$ cat config.mk
export PLATFORM = ihp-sg13g2
export DESIGN_NAME = pwm_capture
export DESIGN_NICKNAME = d
export VERILOG_FILES = /design/src/rtl/pwm_capture.sv
export SDC_FILE = /design/constraint.sdc
export NUM_CORES = 1
export LEC_CHECK = 0
export ABC_CLOCK_PERIOD_IN_PS = 5700
export BUFFER_PORTS_ARGS = -buffer_cell sg13g2_buf_4
export CORE_AREA = 18 18 311 256
export DETAILED_ROUTE_END_ITERATION = 6
export DIE_AREA = 0 0 329 274
export PLACE_DENSITY = 0.6
export SYNTH_ARGS = -nofsm -noshare
export SYNTH_HDL_FRONTEND = slang
export SYNTH_HIERARCHICAL = 1
export SYNTH_SLANG_ARGS = --single-unit
$ cat constraint.sdc
create_clock -name clk -period 5.7 [get_ports clk]
set_input_delay 1.71 -clock clk [delete_from_list [all_inputs] [get_ports clk]]
set_output_delay 1.71 -clock clk [all_outputs]
set_load 0.01 [all_outputs]
$ cat src/rtl/pwm_capture.sv
// Multi-channel PWM duty/period decoder: shared tick prescaler feeding one
// measurement lane per input, each with synchroniser, phase counters and timeout.
module pwm_capture_lane #(
  parameter int RES = 8
) (
  input  logic           clk,
  input  logic           reset,
  input  logic           tick,
  input  logic           pwm_in,
  output logic [RES-1:0] dc,
  output logic [RES:0]   period,
  output logic           valid,
  output logic           stuck
);
  localparam int W = RES + 1;
  localparam logic [W-1:0]   ONES   = '1;
  localparam logic [RES-1:0] DMAX   = '1;
  localparam logic [W-1:0]   DMAX_W = {1'b0, DMAX};

  typedef enum logic [1:0] {IDLE, HIGH, LOW, STUCK} state_t;

  state_t         state_q, state_d;
  logic           s1_q, s1_d, s2_q, s2_d, s3_q, s3_d;
  logic [W-1:0]   high_q, high_d, low_q, low_d, idle_q, idle_d;
  logic [RES-1:0] dc_q, dc_d;
  logic [W-1:0]   per_q, per_d;
  logic           valid_q, valid_d, stuck_q, stuck_d;

  logic           rise, fall, any_edge, timeout;
  logic [W-1:0]   high_inc, low_inc, idle_inc, low_fin;
  logic [W:0]     sum;

  always_comb begin
    rise     = s2_q & ~s3_q;
    fall     = ~s2_q & s3_q;
    any_edge = rise | fall;
    high_inc = (high_q == ONES) ? high_q : high_q + 1'b1;
    low_inc  = (low_q  == ONES) ? low_q  : low_q  + 1'b1;
    idle_inc = (idle_q == ONES) ? idle_q : idle_q + 1'b1;
    // the tick landing on the closing rise still belongs to the low phase
    low_fin  = tick ? low_inc : low_q;
    sum      = {1'b0, high_q} + {1'b0, low_fin};
    // idle_q at all-ones plus this tick makes 2^W ticks without an edge
    timeout  = tick & (idle_q == ONES) & ~any_edge & (state_q != STUCK);

    s1_d    = pwm_in;
    s2_d    = s1_q;
    s3_d    = s2_q;
    state_d = state_q;
    high_d  = high_q;
    low_d   = low_q;
    idle_d  = any_edge ? '0 : (tick ? idle_inc : idle_q);
    dc_d    = dc_q;
    per_d   = per_q;
    valid_d = 1'b0;
    stuck_d = stuck_q;

    if (timeout) begin
      state_d = STUCK;
      stuck_d = 1'b1;
      dc_d    = s2_q ? DMAX : '0;
      per_d   = '0;
      valid_d = 1'b1;
    end else begin
      case (state_q)
        IDLE: if (rise) begin
          state_d = HIGH;
          high_d  = '0;
          low_d   = '0;
        end
        HIGH: begin
          if (tick) high_d = high_inc;
          if (fall) state_d = LOW;
        end
        LOW: begin
          if (rise) begin
            dc_d    = (high_q > DMAX_W) ? DMAX : high_q[RES-1:0];
            per_d   = (sum > {1'b0, ONES}) ? ONES : sum[W-1:0];
            valid_d = 1'b1;
            high_d  = '0;
            low_d   = '0;
            state_d = HIGH;
          end else begin
            low_d = low_fin;
          end
        end
        STUCK: begin
          if (rise) begin
            state_d = HIGH;
            high_d  = '0;
            low_d   = '0;
            stuck_d = 1'b0;
          end else if (fall) begin
            state_d = IDLE;
            stuck_d = 1'b0;
          end
        end
        default: state_d = IDLE;
      endcase
    end
  end

  always_ff @(posedge clk or negedge reset) begin
    if (!reset) begin
      state_q <= IDLE;
      s1_q    <= 1'b0;
      s2_q    <= 1'b0;
      s3_q    <= 1'b0;
      high_q  <= '0;
      low_q   <= '0;
      idle_q  <= '0;
      dc_q    <= '0;
      per_q   <= '0;
      valid_q <= 1'b0;
      stuck_q <= 1'b0;
    end else begin
      state_q <= state_d;
      s1_q    <= s1_d;
      s2_q    <= s2_d;
      s3_q    <= s3_d;
      high_q  <= high_d;
      low_q   <= low_d;
      idle_q  <= idle_d;
      dc_q    <= dc_d;
      per_q   <= per_d;
      valid_q <= valid_d;
      stuck_q <= stuck_d;
    end
  end

  assign dc     = dc_q;
  assign period = per_q;
  assign valid  = valid_q;
  assign stuck  = stuck_q;
endmodule

module pwm_capture #(
  parameter int SysClk     = 125000000,
  parameter int PWMFreq    = 50,
  parameter int Resolution = 8,
  parameter int NPWM       = 5,
  parameter int TickDiv    = SysClk / (PWMFreq * (2 ** Resolution))
) (
  input  logic                           clk,
  input  logic                           reset,
  input  logic [NPWM-1:0]                PWMIn,
  output logic [NPWM*Resolution-1:0]     DC_bus,
  output logic [NPWM*(Resolution+1)-1:0] Period_bus,
  output logic [NPWM-1:0]                Valid,
  output logic [NPWM-1:0]                Stuck
);
  localparam int CW = (TickDiv > 1) ? $clog2(TickDiv) : 1;
  localparam logic [CW-1:0] CMAX = CW'(TickDiv - 1);

  logic [CW-1:0] cnt_q, cnt_d;
  logic          tick;

  always_comb begin
    tick  = (cnt_q == CMAX);
    cnt_d = tick ? '0 : cnt_q + 1'b1;
  end

  always_ff @(posedge clk or negedge reset) begin
    if (!reset) cnt_q <= '0;
    else        cnt_q <= cnt_d;
  end

  for (genvar i = 0; i < NPWM; i++) begin : g_lane
    pwm_capture_lane #(.RES(Resolution)) u_lane (
      .clk    (clk),
      .reset  (reset),
      .tick   (tick),
      .pwm_in (PWMIn[i]),
      .dc     (DC_bus[i*Resolution +: Resolution]),
      .period (Period_bus[i*(Resolution+1) +: Resolution+1]),
      .valid  (Valid[i]),
      .stuck  (Stuck[i])
    );
  end
endmodule
$ cat ihp-sg13g2_excerpts/config.mk
# Excerpt of ihp-sg13g2/config.mk
# The design's config.mk overrides what is set with ?=.
export DONT_USE_CELLS += \
sg13g2_lgcp_1 \
sg13g2_sighold \
sg13g2_slgcp_1 \
sg13g2_dfrbp_2
export IO_PLACER_V ?= Metal2
export IO_PLACER_H ?= Metal3
export CORE_MARGIN ?= 17.5
export PLACE_DENSITY ?= 0.65
export MIN_ROUTING_LAYER    ?= Metal2
export MAX_ROUTING_LAYER    ?= Metal5
$ cat ihp-sg13g2_excerpts/tech.lef
# Excerpt of ihp-sg13g2/lef/sg13g2_tech.lef
LAYER Metal2
  TYPE ROUTING ;
  DIRECTION VERTICAL ;
  PITCH 0.48 ;
  WIDTH 0.20 ;
END Metal2
LAYER Metal3
  TYPE ROUTING ;
  DIRECTION HORIZONTAL ;
  PITCH 0.42 ;
  WIDTH 0.20 ;
END Metal3
LAYER Metal4
  TYPE ROUTING ;
  DIRECTION VERTICAL ;
  PITCH 0.48 ;
  WIDTH 0.20 ;
END Metal4
LAYER Metal5
  TYPE ROUTING ;
  DIRECTION HORIZONTAL ;
  PITCH 0.42 ;
  WIDTH 0.20 ;
END Metal5
# Excerpt of ihp-sg13g2/lef/sg13g2_stdcell.lef
SITE CoreSite
  CLASS CORE ;
  SIZE 0.48 BY 3.78 ;
END CoreSite
$ cat ihp-sg13g2_excerpts/setRC.tcl
# Excerpt of ihp-sg13g2/setRC.tcl
# kohm/um and pF/um, for estimates until the routed wires are extracted.
set_layer_rc -layer Metal2 -resistance 2.53519E-03 -capacitance 1.69121E-04
set_layer_rc -layer Metal3 -resistance 1.54329E-03 -capacitance 1.82832E-04
set_layer_rc -layer Metal4 -resistance 6.31424E-04 -capacitance 1.66454E-04
set_layer_rc -layer Metal5 -resistance 6.84051E-04 -capacitance 8.57431E-05
set_wire_rc -signal -resistance 2.07259E-03 -capacitance 1.73072E-04
set_wire_rc -clock -resistance 2.48603E-03 -capacitance 1.44812E-04
$ cat ihp-sg13g2_excerpts/cells.lib
/* Excerpt of the cell library that the flow read, with its values unchanged. It holds, for a
   selection of cell families, the type with the most instances after synthesis. It also covers part
   of the worst setup path after synthesis. Some of that path's arcs have their delay table, with
   only the index points near the path's slews and loads. Where several tables fit an arc's edges,
   the slowest sets its delay; tables that set no delay on this path are left out. The other tables
   are samples, cut to their first index points. Other cells, attributes and tables are omitted. */
/* ihp-sg13g2/lib/sg13g2_stdcell_typ_1p20V_25C.lib */
library (sg13g2_stdcell_typ_1p20V_25C) {
  delay_model : table_lookup;
  capacitive_load_unit (1,pf);
  leakage_power_unit : "1pW";
  time_unit : "1ns";
  voltage_unit : "1V";
  input_threshold_pct_fall : 50;
  input_threshold_pct_rise : 50;
  nom_temperature : 25;
  nom_voltage : 1.2;
  output_threshold_pct_fall : 50;
  output_threshold_pct_rise : 50;
  slew_lower_threshold_pct_fall : 20;
  slew_lower_threshold_pct_rise : 20;
  slew_upper_threshold_pct_fall : 80;
  slew_upper_threshold_pct_rise : 80;
  operating_conditions (sg13g2_stdcell_typ_1p20V_25C) {
    process : 1;
    temperature : 25;
    voltage : 1.2;
  }
  power_lut_template (POWER_7x7ds1) {
    variable_1 : input_transition_time;
    variable_2 : total_output_net_capacitance;
  }
  lu_table_template (TIMING_DELAY_7x7ds1) {
    variable_1 : input_net_transition;
    variable_2 : total_output_net_capacitance;
  }
  power_lut_template (passive_POWER_7x1ds1) {
    variable_1 : input_transition_time;
  }
  cell (sg13g2_a21oi_1) {
    area : 9.072;
    cell_leakage_power : 114.477;
    pin (Y) {
      direction : "output";
      function : "!((A1*A2)+B1)";
    }
    pin (A1) {
      direction : "input";
      capacitance : 0.00301392;
      rise_capacitance : 0.00298592;
      fall_capacitance : 0.00304192;
    }
    pin (A2) {
      direction : "input";
      capacitance : 0.00304949;
      rise_capacitance : 0.00309582;
      fall_capacitance : 0.00300316;
    }
    pin (B1) {
      direction : "input";
      capacitance : 0.00287829;
      rise_capacitance : 0.0029488;
      fall_capacitance : 0.00280779;
    }
  }
  cell (sg13g2_a22oi_1) {
    area : 10.8486;
    pin (Y) {
      direction : "output";
      function : "!((A1*A2)+(B1*B2))";
      timing () {
        related_pin : "A2";
        timing_sense : negative_unate;
        timing_type : combinational;
        when : "(A1 * B1)";
        cell_rise (TIMING_DELAY_7x7ds1) {
          index_1 ("0.0186, 0.0966, 0.174");
          index_2 ("0.001, 0.0234, 0.039");
          values ( \
            "0.0613914, 0.19217, 0.281642", \
            "0.0914372, 0.225951, 0.315976", \
            "0.110246, 0.254308, 0.345001" \
          );
        }
      }
    }
    pin (A1) {
      direction : "input";
      capacitance : 0.00310361;
      rise_capacitance : 0.00308057;
      fall_capacitance : 0.00312665;
    }
    pin (A2) {
      direction : "input";
      capacitance : 0.00309569;
      rise_capacitance : 0.00314706;
      fall_capacitance : 0.00304433;
    }
    pin (B1) {
      direction : "input";
      capacitance : 0.00303787;
      rise_capacitance : 0.00317505;
      fall_capacitance : 0.0029007;
    }
    pin (B2) {
      direction : "input";
      capacitance : 0.00301539;
      rise_capacitance : 0.00307879;
      fall_capacitance : 0.002952;
    }
  }
  cell (sg13g2_and4_1) {
    area : 14.5152;
    pin (X) {
      direction : "output";
      function : "(A*B*C*D)";
      timing () {
        related_pin : "B";
        timing_sense : positive_unate;
        timing_type : combinational;
        cell_rise (TIMING_DELAY_7x7ds1) {
          index_1 ("0.0186, 0.0966");
          index_2 ("0.001, 0.0234, 0.039");
          values ( \
            "0.127583, 0.210797, 0.255763", \
            "0.157046, 0.240545, 0.285983" \
          );
        }
      }
    }
    pin (A) {
      direction : "input";
      capacitance : 0.00236977;
      rise_capacitance : 0.0023564;
      fall_capacitance : 0.00238314;
    }
    pin (B) {
      direction : "input";
      capacitance : 0.00249579;
      rise_capacitance : 0.00253026;
      fall_capacitance : 0.00246131;
    }
    pin (C) {
      direction : "input";
      capacitance : 0.00249119;
      rise_capacitance : 0.00253497;
      fall_capacitance : 0.00244741;
    }
    pin (D) {
      direction : "input";
      capacitance : 0.00249915;
      rise_capacitance : 0.00255237;
      fall_capacitance : 0.00244592;
    }
  }
  cell (sg13g2_buf_1) {
    area : 7.2576;
    pin (X) {
      direction : "output";
      function : "A";
      timing () {
        related_pin : "A";
        timing_sense : positive_unate;
        timing_type : combinational;
        cell_rise (TIMING_DELAY_7x7ds1) {
          index_1 ("0.0186, 0.0966");
          index_2 ("0.039, 0.0648, 0.108");
          values ( \
            "0.158891, 0.230819, 0.350969", \
            "0.192875, 0.26469, 0.385024" \
          );
        }
      }
    }
    pin (A) {
      direction : "input";
      capacitance : 0.00226339;
      rise_capacitance : 0.00229273;
      fall_capacitance : 0.00223405;
    }
  }
  cell (sg13g2_dfrbpq_1) {
    area : 48.9888;
    cell_leakage_power : 510.516;
    pin (Q) {
      direction : "output";
      function : "IQ";
      timing () {
        related_pin : "CLK";
        timing_sense : non_unate;
        timing_type : rising_edge;
        cell_fall (TIMING_DELAY_7x7ds1) {
          index_1 ("0.0186, 0.0966, 0.174");
          index_2 ("0.001, 0.0234");
          values ( \
            "0.154285, 0.209118", \
            "0.191894, 0.246853", \
            "0.217177, 0.272107" \
          );
        }
      }
    }
    pin (CLK) {
      direction : "input";
      capacitance : 0.00276968;
      rise_capacitance : 0.00296935;
      fall_capacitance : 0.00253673;
      internal_power () {
        rise_power (passive_POWER_7x1ds1) {
          index_1 ("0.0186, 0.0966");
          values ( \
            "0.0110468, 0.0106605" \
          );
        }
      }
    }
    pin (D) {
      direction : "input";
      capacitance : 0.00141962;
      rise_capacitance : 0.00140953;
      fall_capacitance : 0.00142972;
    }
    pin (RESET_B) {
      direction : "input";
      capacitance : 0.00508666;
      rise_capacitance : 0.00509659;
      fall_capacitance : 0.00507838;
    }
    ff (IQ,IQN) {
      clear : "RESET_B'";
      clocked_on : "CLK";
      next_state : "D";
    }
  }
  cell (sg13g2_nand2_1) {
    area : 7.2576;
    cell_leakage_power : 81.2456;
    pin (Y) {
      direction : "output";
      function : "!(A*B)";
    }
    pin (A) {
      direction : "input";
      capacitance : 0.00288593;
      rise_capacitance : 0.00292764;
      fall_capacitance : 0.00284422;
    }
    pin (B) {
      direction : "input";
      capacitance : 0.00297812;
      rise_capacitance : 0.00309603;
      fall_capacitance : 0.0028602;
    }
  }
  cell (sg13g2_nor2_1) {
    area : 7.2576;
    cell_leakage_power : 82.9235;
    pin (Y) {
      direction : "output";
      function : "!(A+B)";
    }
    pin (A) {
      direction : "input";
      capacitance : 0.00304068;
      rise_capacitance : 0.00301218;
      fall_capacitance : 0.00306918;
    }
    pin (B) {
      direction : "input";
      capacitance : 0.00291906;
      rise_capacitance : 0.00299277;
      fall_capacitance : 0.00284534;
    }
  }
  cell (sg13g2_nor4_1) {
    area : 10.8864;
    pin (Y) {
      direction : "output";
      function : "!(A+B+C+D)";
      timing () {
        related_pin : "C";
        timing_sense : negative_unate;
        timing_type : combinational;
        cell_rise (TIMING_DELAY_7x7ds1) {
          index_1 ("0.0186, 0.0966");
          index_2 ("0.001, 0.0234, 0.039");
          values ( \
            "0.0976314, 0.364548, 0.54786", \
            "0.121566, 0.390387, 0.574334" \
          );
        }
      }
    }
    pin (A) {
      direction : "input";
      capacitance : 0.00298675;
      rise_capacitance : 0.0029524;
      fall_capacitance : 0.00302109;
    }
    pin (B) {
      direction : "input";
      capacitance : 0.003003;
      rise_capacitance : 0.00299387;
      fall_capacitance : 0.00301212;
    }
    pin (C) {
      direction : "input";
      capacitance : 0.00297233;
      rise_capacitance : 0.00298617;
      fall_capacitance : 0.00295848;
    }
    pin (D) {
      direction : "input";
      capacitance : 0.00283259;
      rise_capacitance : 0.00292446;
      fall_capacitance : 0.00274073;
    }
  }
  cell (sg13g2_o21ai_1) {
    area : 9.072;
    cell_leakage_power : 126.64;
    pin (Y) {
      direction : "output";
      function : "!((A1+A2)*B1)";
      internal_power () {
        related_pin : "B1";
        rise_power (POWER_7x7ds1) {
          index_1 ("0.0186, 0.0966, 0.174");
          index_2 ("0.001, 0.0234");
          values ( \
            "0.00172614, 0.00224959", \
            "0.00156982, 0.00200902", \
            "0.00172095, 0.00186158" \
          );
        }
      }
    }
    pin (A1) {
      direction : "input";
      capacitance : 0.00337155;
      rise_capacitance : 0.00346418;
      fall_capacitance : 0.00327892;
    }
    pin (A2) {
      direction : "input";
      capacitance : 0.0033406;
      rise_capacitance : 0.00352754;
      fall_capacitance : 0.00315366;
    }
    pin (B1) {
      direction : "input";
      capacitance : 0.00320963;
      rise_capacitance : 0.00329962;
      fall_capacitance : 0.00311964;
    }
  }
}
# After elaboration in Yosys (flattened, before gate mapping)
# Cells that the tools add are included.
# Widths: inputs -> output; s select.
# word_totals
in_bits,7
ff_bits,269
# op_classes
mux,166
eq_ne,76
n_reduce_logical,80
addsub,21
bitwise,50
magnitude_cmp,10
# ops
operator,n
$mux 9,65
$mux 8,25
$pmux 9 s2,10
$add 9x1->9 const B,15
$eq 9x9->1 const B,15
$add 9x9->10,5
$gt 10x9->1 const B,5
$mux 2,25
$reduce_bool 2->1,25
$gt 9x8->1 const B,5
$mux 1,35
$ne 2x1->1 const B,17
$ne 3x1->1 const B,10
$pmux 2 s3,5
$reduce_and 2->1,15
$reduce_and 3->1,10
$ne 2x2->1 const B,13
$and 1x1->1,25
$eq 2x2->1 const B,10
$ne 4x1->1 const B,5
$not 1->1,20
$reduce_and 4->1,5
$reduce_or 2->1,10
$reduce_bool 3->1,5
7 further kinds,23

# Depth between registers and ports, before layout
# depth
depth_word,9
ltp_mapped,16

# By module
# Netlist, hierarchy kept.
# modules_own_cells
mod,cells_each,instances,area_per_inst_um2
pwm_capture_lane at g_lane[0].u_lane ...,397,4,5860.0
pwm_capture_lane at g_lane[4].u_lane,400,1,5932.6
pwm_capture,58,1,1166.7

# Worst setup path before layout
# Ideal clock, no wire load.
# synth_timing
path_kind,register -> register
startpoint,reg cnt_q[8]
endpoint,reg g_lane[0].u_lane.per_q[0]
required_time_ns,5.572
stages_incl_launch_ff,17
arrival_time_ns,2.484
synth_period_minus_slack_ns,2.612
path_slack_ns,3.088
setup_ns,0.128
cell_sequence,dfrbpq_1 nor4_1 and4_1 and2_1 buf_1 buf_8 and4_1 and2_1 buf_4 mux2_1 a22oi_1 nand2b_2 a221oi_1 nor2_1 o21ai_1 o21ai_1 a22oi_1
# synth_between
elab_chain_cells,8
word_cells_on_any_way,14
cone_classes,1 x add/sub; 1 x order compare; 1 x eq/ne; 5 x mux; 3 x bitwise; 3 x reduce/logical
# synth_rtl
element,line,text
from (decl),155,"logic [CW-1:0] cnt_q, cnt_d;"
from (signal assigned),165,else cnt_q <= cnt_d;
$eq 14x14->1 *,159,tick = (cnt_q == CMAX);
named net tick,156,logic tick;
$mux 9,41,low_fin = tick ? low_inc : low_q;
$add 9x9->10,42,"sum = {1'b0, high_q} + {1'b0, low_fin};"
$gt 10x9->1,78,"per_d = (sum > {1'b0, ONES}) ? ONES : sum[W-1:0];"
$mux 9,78,
$mux 9,76,if (rise) begin
$mux 9,65,case (state_q)
$mux 9,58,if (timeout) begin
to (signal assigned),125,per_q <= per_d;
to (decl),26,"logic [W-1:0] per_q, per_d;"
# The timed path passes the listed nets; every way through them passes the cells marked *. The select of a mux whose other input is x is not followed.
# A chain may end at the register's enable or synchronous reset.

# Worst setup path in the final report
# layout_timing
startpoint,reg cnt_q[8]
endpoint,reg g_lane[2].u_lane.per_q[3]
# layout_between
elab_chain_cells,8
word_cells_on_any_way,14
cone_classes,1 x add/sub; 1 x order compare; 1 x eq/ne; 5 x mux; 3 x bitwise; 3 x reduce/logical
# layout_rtl
element,line
$eq 14x14->1 *,159
$mux 9,41
$add 9x9->10,42
$gt 10x9->1,78
$mux 9,78
$mux 9,76
$mux 9,65
$mux 9,58
to (signal assigned),125
to (decl),26
# Mark *: on every way between the ends. The rest lies on a longest branch, timed or not. The select of a mux whose other input is x is not followed.

# Use of the excerpt's cells after synthesis
# synth_cells_by_type
cell_type,n,area_um2
dfrbpq_1,269,13178.0
o21ai_1,254,2304.3
nor2_1,227,1647.5
nand2_1,192,1393.5
a21oi_1,139,1261.0
a22oi_1,64,694.3
buf_1,35,254.0
and4_1,26,377.4
nor4_1,9,98.0
types not in the excerpt (29),831,9331.5
all cells,2046,30539.4

# Slew, load and delay along the worst setup path after synthesis
# Ideal clock, no wire load.
# synth_path_start
path_kind,register -> register
launch_clk_at_ns,0.0000
# synth_path_arcs
cell_type,arc,edges,input_slew_ns,output_load_pF,cell_delay_ns
dfrbpq_1,CLK->Q,rise->fall,0.0000,0.0200,0.1918
nor4_1,C->Y,fall->rise,0.0690,0.0025,0.1315
and4_1,C->X,rise->rise,0.1094,0.0055,0.1845
and2_1,A->X,rise->rise,0.0490,0.0023,0.0828
buf_1,A->X,rise->rise,0.0247,0.0594,0.2183
buf_8,A->X,rise->rise,0.2488,0.0285,0.1469
and4_1,B->X,rise->rise,0.0381,0.0115,0.1740
and2_1,B->X,rise->rise,0.0715,0.0039,0.1007
buf_4,A->X,rise->rise,0.0323,0.0190,0.0929
mux2_1,S->X,rise->fall,0.0367,0.0142,0.1854
a22oi_1,A2->Y,fall->rise,0.0674,0.0057,0.1082
nand2b_2,B->Y,rise->fall,0.0897,0.0089,0.0674
a221oi_1,A2->Y,fall->rise,0.0513,0.0201,0.3020
nor2_1,A->Y,rise->fall,0.3159,0.0063,0.1140
o21ai_1,A1->Y,fall->rise,0.0810,0.0063,0.1273
o21ai_1,B1->Y,rise->fall,0.1056,0.0219,0.1610
a22oi_1,A1->Y,fall->rise,0.1462,0.0014,0.0953
# synth_path_end
arrival_time_ns,2.4838
required_time_ns,5.5720
path_slack_ns,3.0882

==> implementation parameters <==
Parameter                              Value

Timing
  Final setup violation count ... 0
  Pins over their fanout limit ... 0
  Worst slew margin relative to its limit ... 81.5%
  Final Critical Period ... 3.65 ns
  Hold violation total from the final report ... 0
  Min Hold Slack ... 0.191 ns
  Highest attainable clock frequency ... 274 MHz
  Final-report max-slew violation count ... 0
  Final period util ... 63.9%
  Slew at the pin with the worst max-slew slack ... 0.464 ns
  Unrepaired setup endpoints after global routing ... no
  Clock tree skew after final layout ... 0.00625 ns
  Total Neg Setup Slack ... 0 ns

GRT
  GR Overflow Total ... 0
  Vias in the first global route ... 15,400
  Initial antenna violation count ... 0
  Maximum number of pins on one net before global-route repair ... 9
  Total routing usage reported by global routing ... 8.47%
  Global-route wire length before repair ... 96,300 um

Floorplan
  Effective utilization at floorplan ... 44.6%
  Die Ht ... 274 um
  Cell row count ... 62
  Core Region ... 0.0685 mm2
  Width of the chip ... 329 um
  Total die area ... 0.0901 mm2
  Count of inserted tapcells ... 0
  I/O pins ... 102

Synth
  Area share of the largest cell type after synthesis ... 43.2%
  Net Count, Synth ... 2,053
  Unique cell type count in the Yosys netlist ... 38
  Number of instances in the synthesized netlist ... 2,046
  Primary FF master, synth ... sg13g2_dfrbpq_1
  Proportion of synthesized chip area in sequential cells ... 43.2%
  Yosys top cell by area ... sg13g2_dfrbpq_1
  Avg Cell Area, Syn ... 14.9 um2
  Synthesized cell area ... 0.0305 mm2
  Dominant cells by area after synthesis ... sg13g2_dfrbpq_1, sg13g2_o21ai_1, sg13g2_nor2_1
  Post-synthesis sequential element count ... 269
  Top-count cell post-synth ... sg13g2_dfrbpq_1
  Top post-synthesis cells by count ... sg13g2_dfrbpq_1, sg13g2_o21ai_1, sg13g2_nor2_1, sg13g2_nand2_1, sg13g2_a21oi_1
  Synth warnings ... 8

CTS
  Post-CTS Setup Bufs ... 0
  Number of sinks handled by clock tree synthesis ... 269
  Bufs on Longest Clock Path ... 3
  Insertion delay to the later sink of the worst-skew pair ... 0.27 ns
  Post-cts resize count ... 0
  H-tree Lvls ... 3
  Number of buffers created by CTS ... 43
  CTS tree ... built
  Quantity of hold-fixing buffers added after cts ... 0
  Clock root buffer ... sg13g2_buf_16
  Clock edge transition at the registers on the reported setup and hold paths ... 0.02 ns

Power
  Static leakage power ... 2.33 uW
  Power density over cell area ... 163 mW/mm2
  Maximum vdd ir drop ... 3.02 mV

Layout
  Number of nets in the layout ... 2,247
  Register area ... 0.0132 mm2
  Area growth syn-to-layout ... 11.7%
  Area of the multi-input gates ... 0.0157 mm2
  Proportion of layout cells with a drive suffix above 1 ... 8.78%
  Final core utilization ... 49.8%
  Area of all placed cells without fillers ... 0.0341 mm2
  Number of fillers in the final layout ... 4,010
  Final antenna diode count ... 0

Worst setup path
  Category of the most critical setup path ... reg -> reg
  Sequence of cells on the critical path ... nor4_1, and4_1, and2_1, buf_2, buf_1, buf_1, buf_1, buf_1, nand2_1, a221oi_1, o21ai_1, o21ai_1, a21oi_2, a221oi_1, nor2_1, o21ai_1, o21ai_1, a22oi_1
  Worst endpoint data arrival time ... 3.78 ns
  Critical path destination ... g_lane[2].u_lane/period[3]
  Crit path launch ... cnt_q[8]
  Data required, critical path ... 5.83 ns
  Slowest stage cell, crit path ... sg13g2_a221oi_1
  Startpoint of the most critical register-to-register path ... cnt_q[8]
  Logic depth of the worst register-to-register path ... 18
  Endpoint kind of the worst setup timing path ... register
  Delay of the slowest critical-path stage ... 0.38 ns
  RR Endpoint ... g_lane[2].u_lane/period[3]
  Slack of the worst reg-to-reg path ... 2.05 ns
  Max FO, Critical Path ... 8
  Kind of start point of the critical path ... register

Run
  Maximum Capacitance Violations ... 0

Route
  Via count of the routed design ... 15,200
  Wire length after detailed routing ... 59,600 um
  Number of remaining DRC errors ... 0
  Residual antenna-violating net count after detailed routing ... 0
  Iteration count of the initial detailed-routing pass ... 6
  Detail-routed net length per standard cell ... 26.6 um
  Post-DR vias/cell ... 6.75
  Initial drt markers ... 726

Place
  Detailed placer's ending HPWL ... 46,200 um
  Placer congestion estimate ... 0.507
  Placed Instance Area ... 0.0319 mm2
  Total of buffers placed on input and output ports ... 101

Hold path
  Class of the most critical hold timing path ... reg -> reg
  Count of cells along the worst hold path ... 0

Run status
  Result of the run ... finished clean
-- registers in the layout, indices dropped and copies added (netlist names), 10 cells and up --
register and count:
g_lane.u_lane/period 45, g_lane.u_lane/low_q 45, cnt_q 14, g_lane.u_lane/idle_q 45, g_lane.u_lane/state_q 10, g_lane.u_lane/high_q 45
g_lane.u_lane/dc 40
-- power by group --
part / internal [uW] / total, uW / switching (uW)
clock network: 1260 / 1860 / 599
registers: 2910 / 3040 / 125
logic: 364 / 658 / 293
-- stage by stage --
stage,setup slack (ns),power [uW],instances
finish,2.05,5560,2245
global route,1.63,5750,2245
CTS,2.04,5600,2245
detailed placement,2.05,3740,2195
global placement,2.21,3730,2195
floorplan,3.09,3290,2046
-- layout by cell type, fill, tap and decap left out, types with 33 or more instances in the layout --
cell	instances
sg13g2_dfrbpq_1	269
sg13g2_o21ai_1	254
sg13g2_nor2_1	227
sg13g2_nand2_1	192
sg13g2_a21oi_1	139
sg13g2_buf_1	138
sg13g2_nand3_1	126
sg13g2_buf_4	101
sg13g2_inv_1	82
sg13g2_xnor2_1	80
sg13g2_a22oi_1	64
sg13g2_xor2_1	55
sg13g2_nand2b_1	54
sg13g2_buf_16	49
sg13g2_and2_1	44
sg13g2_nor3_1	44
sg13g2_nand4_1	42
sg13g2_a221oi_1	36
sg13g2_a21o_1	33
sg13g2_nand3b_1	33
-- worst max-delay path: cells and delay by family, from the launching register on --
family                 cells  cell delay [ns]
flip-flops                 1             0.22
buffers and inverters      5             0.88
AND/OR/NAND/NOR            5             0.79
AO/OA/AOI/OAI              8             1.62
-- area by class of cell --
class	instances	share of cell area (%)
Clock buffer	50	6.59
Multi-Input combinational cell	1602	46.2
Sequential cell	269	38.6
Timing Repair Buffer	241	7.29
Inverter	83	1.33
-- worst min-delay path by stage --
stage,start,end,slack [ns]
detailed placement,g_lane[0].u_lane/s1_q,g_lane[0].u_lane/s2_q,0.18
floorplan,g_lane[0].u_lane/s1_q,g_lane[0].u_lane/s2_q,0.18
CTS,g_lane[0].u_lane/s1_q,g_lane[0].u_lane/s2_q,0.19
global route,g_lane[2].u_lane/s1_q,g_lane[2].u_lane/s2_q,0.19
global placement,g_lane[4].u_lane/s1_q,g_lane[4].u_lane/s2_q,0.19
finish,g_lane[0].u_lane/s1_q,g_lane[0].u_lane/s2_q,0.19
-- cell families (layout without fill, tap and decap cells) --
group / count (synthesis) / count (layout) / synth area share, %
AO/OA/AOI/OAI: 536 / 536 / 17.5
XOR/XNOR: 135 / 135 / 6.42
buffers and inverters: 175 / 374 / 5.32
flip-flops: 269 / 269 / 43.2
multiplexers: 14 / 14 / 0.832
AND/OR/NAND/NOR: 917 / 917 / 26.8
-- layer usage --
| metal | GRT usage [%] | wire length [um] | part of all wire [%] | up-vias |
|---|---|---|---|---|
| Metal1 | - | - | - | 7808 |
| Metal5 | 0 | 24 | 0.040 | - |
| Metal4 | 0.0186 | 1210 | 2.0 | 5 |
| Metal3 | 15.4 | 29700 | 50 | 275 |
| Metal2 | 18.7 | 28700 | 48 | 7068 |
No activity file was read; power rests on OpenSTA's default activity.
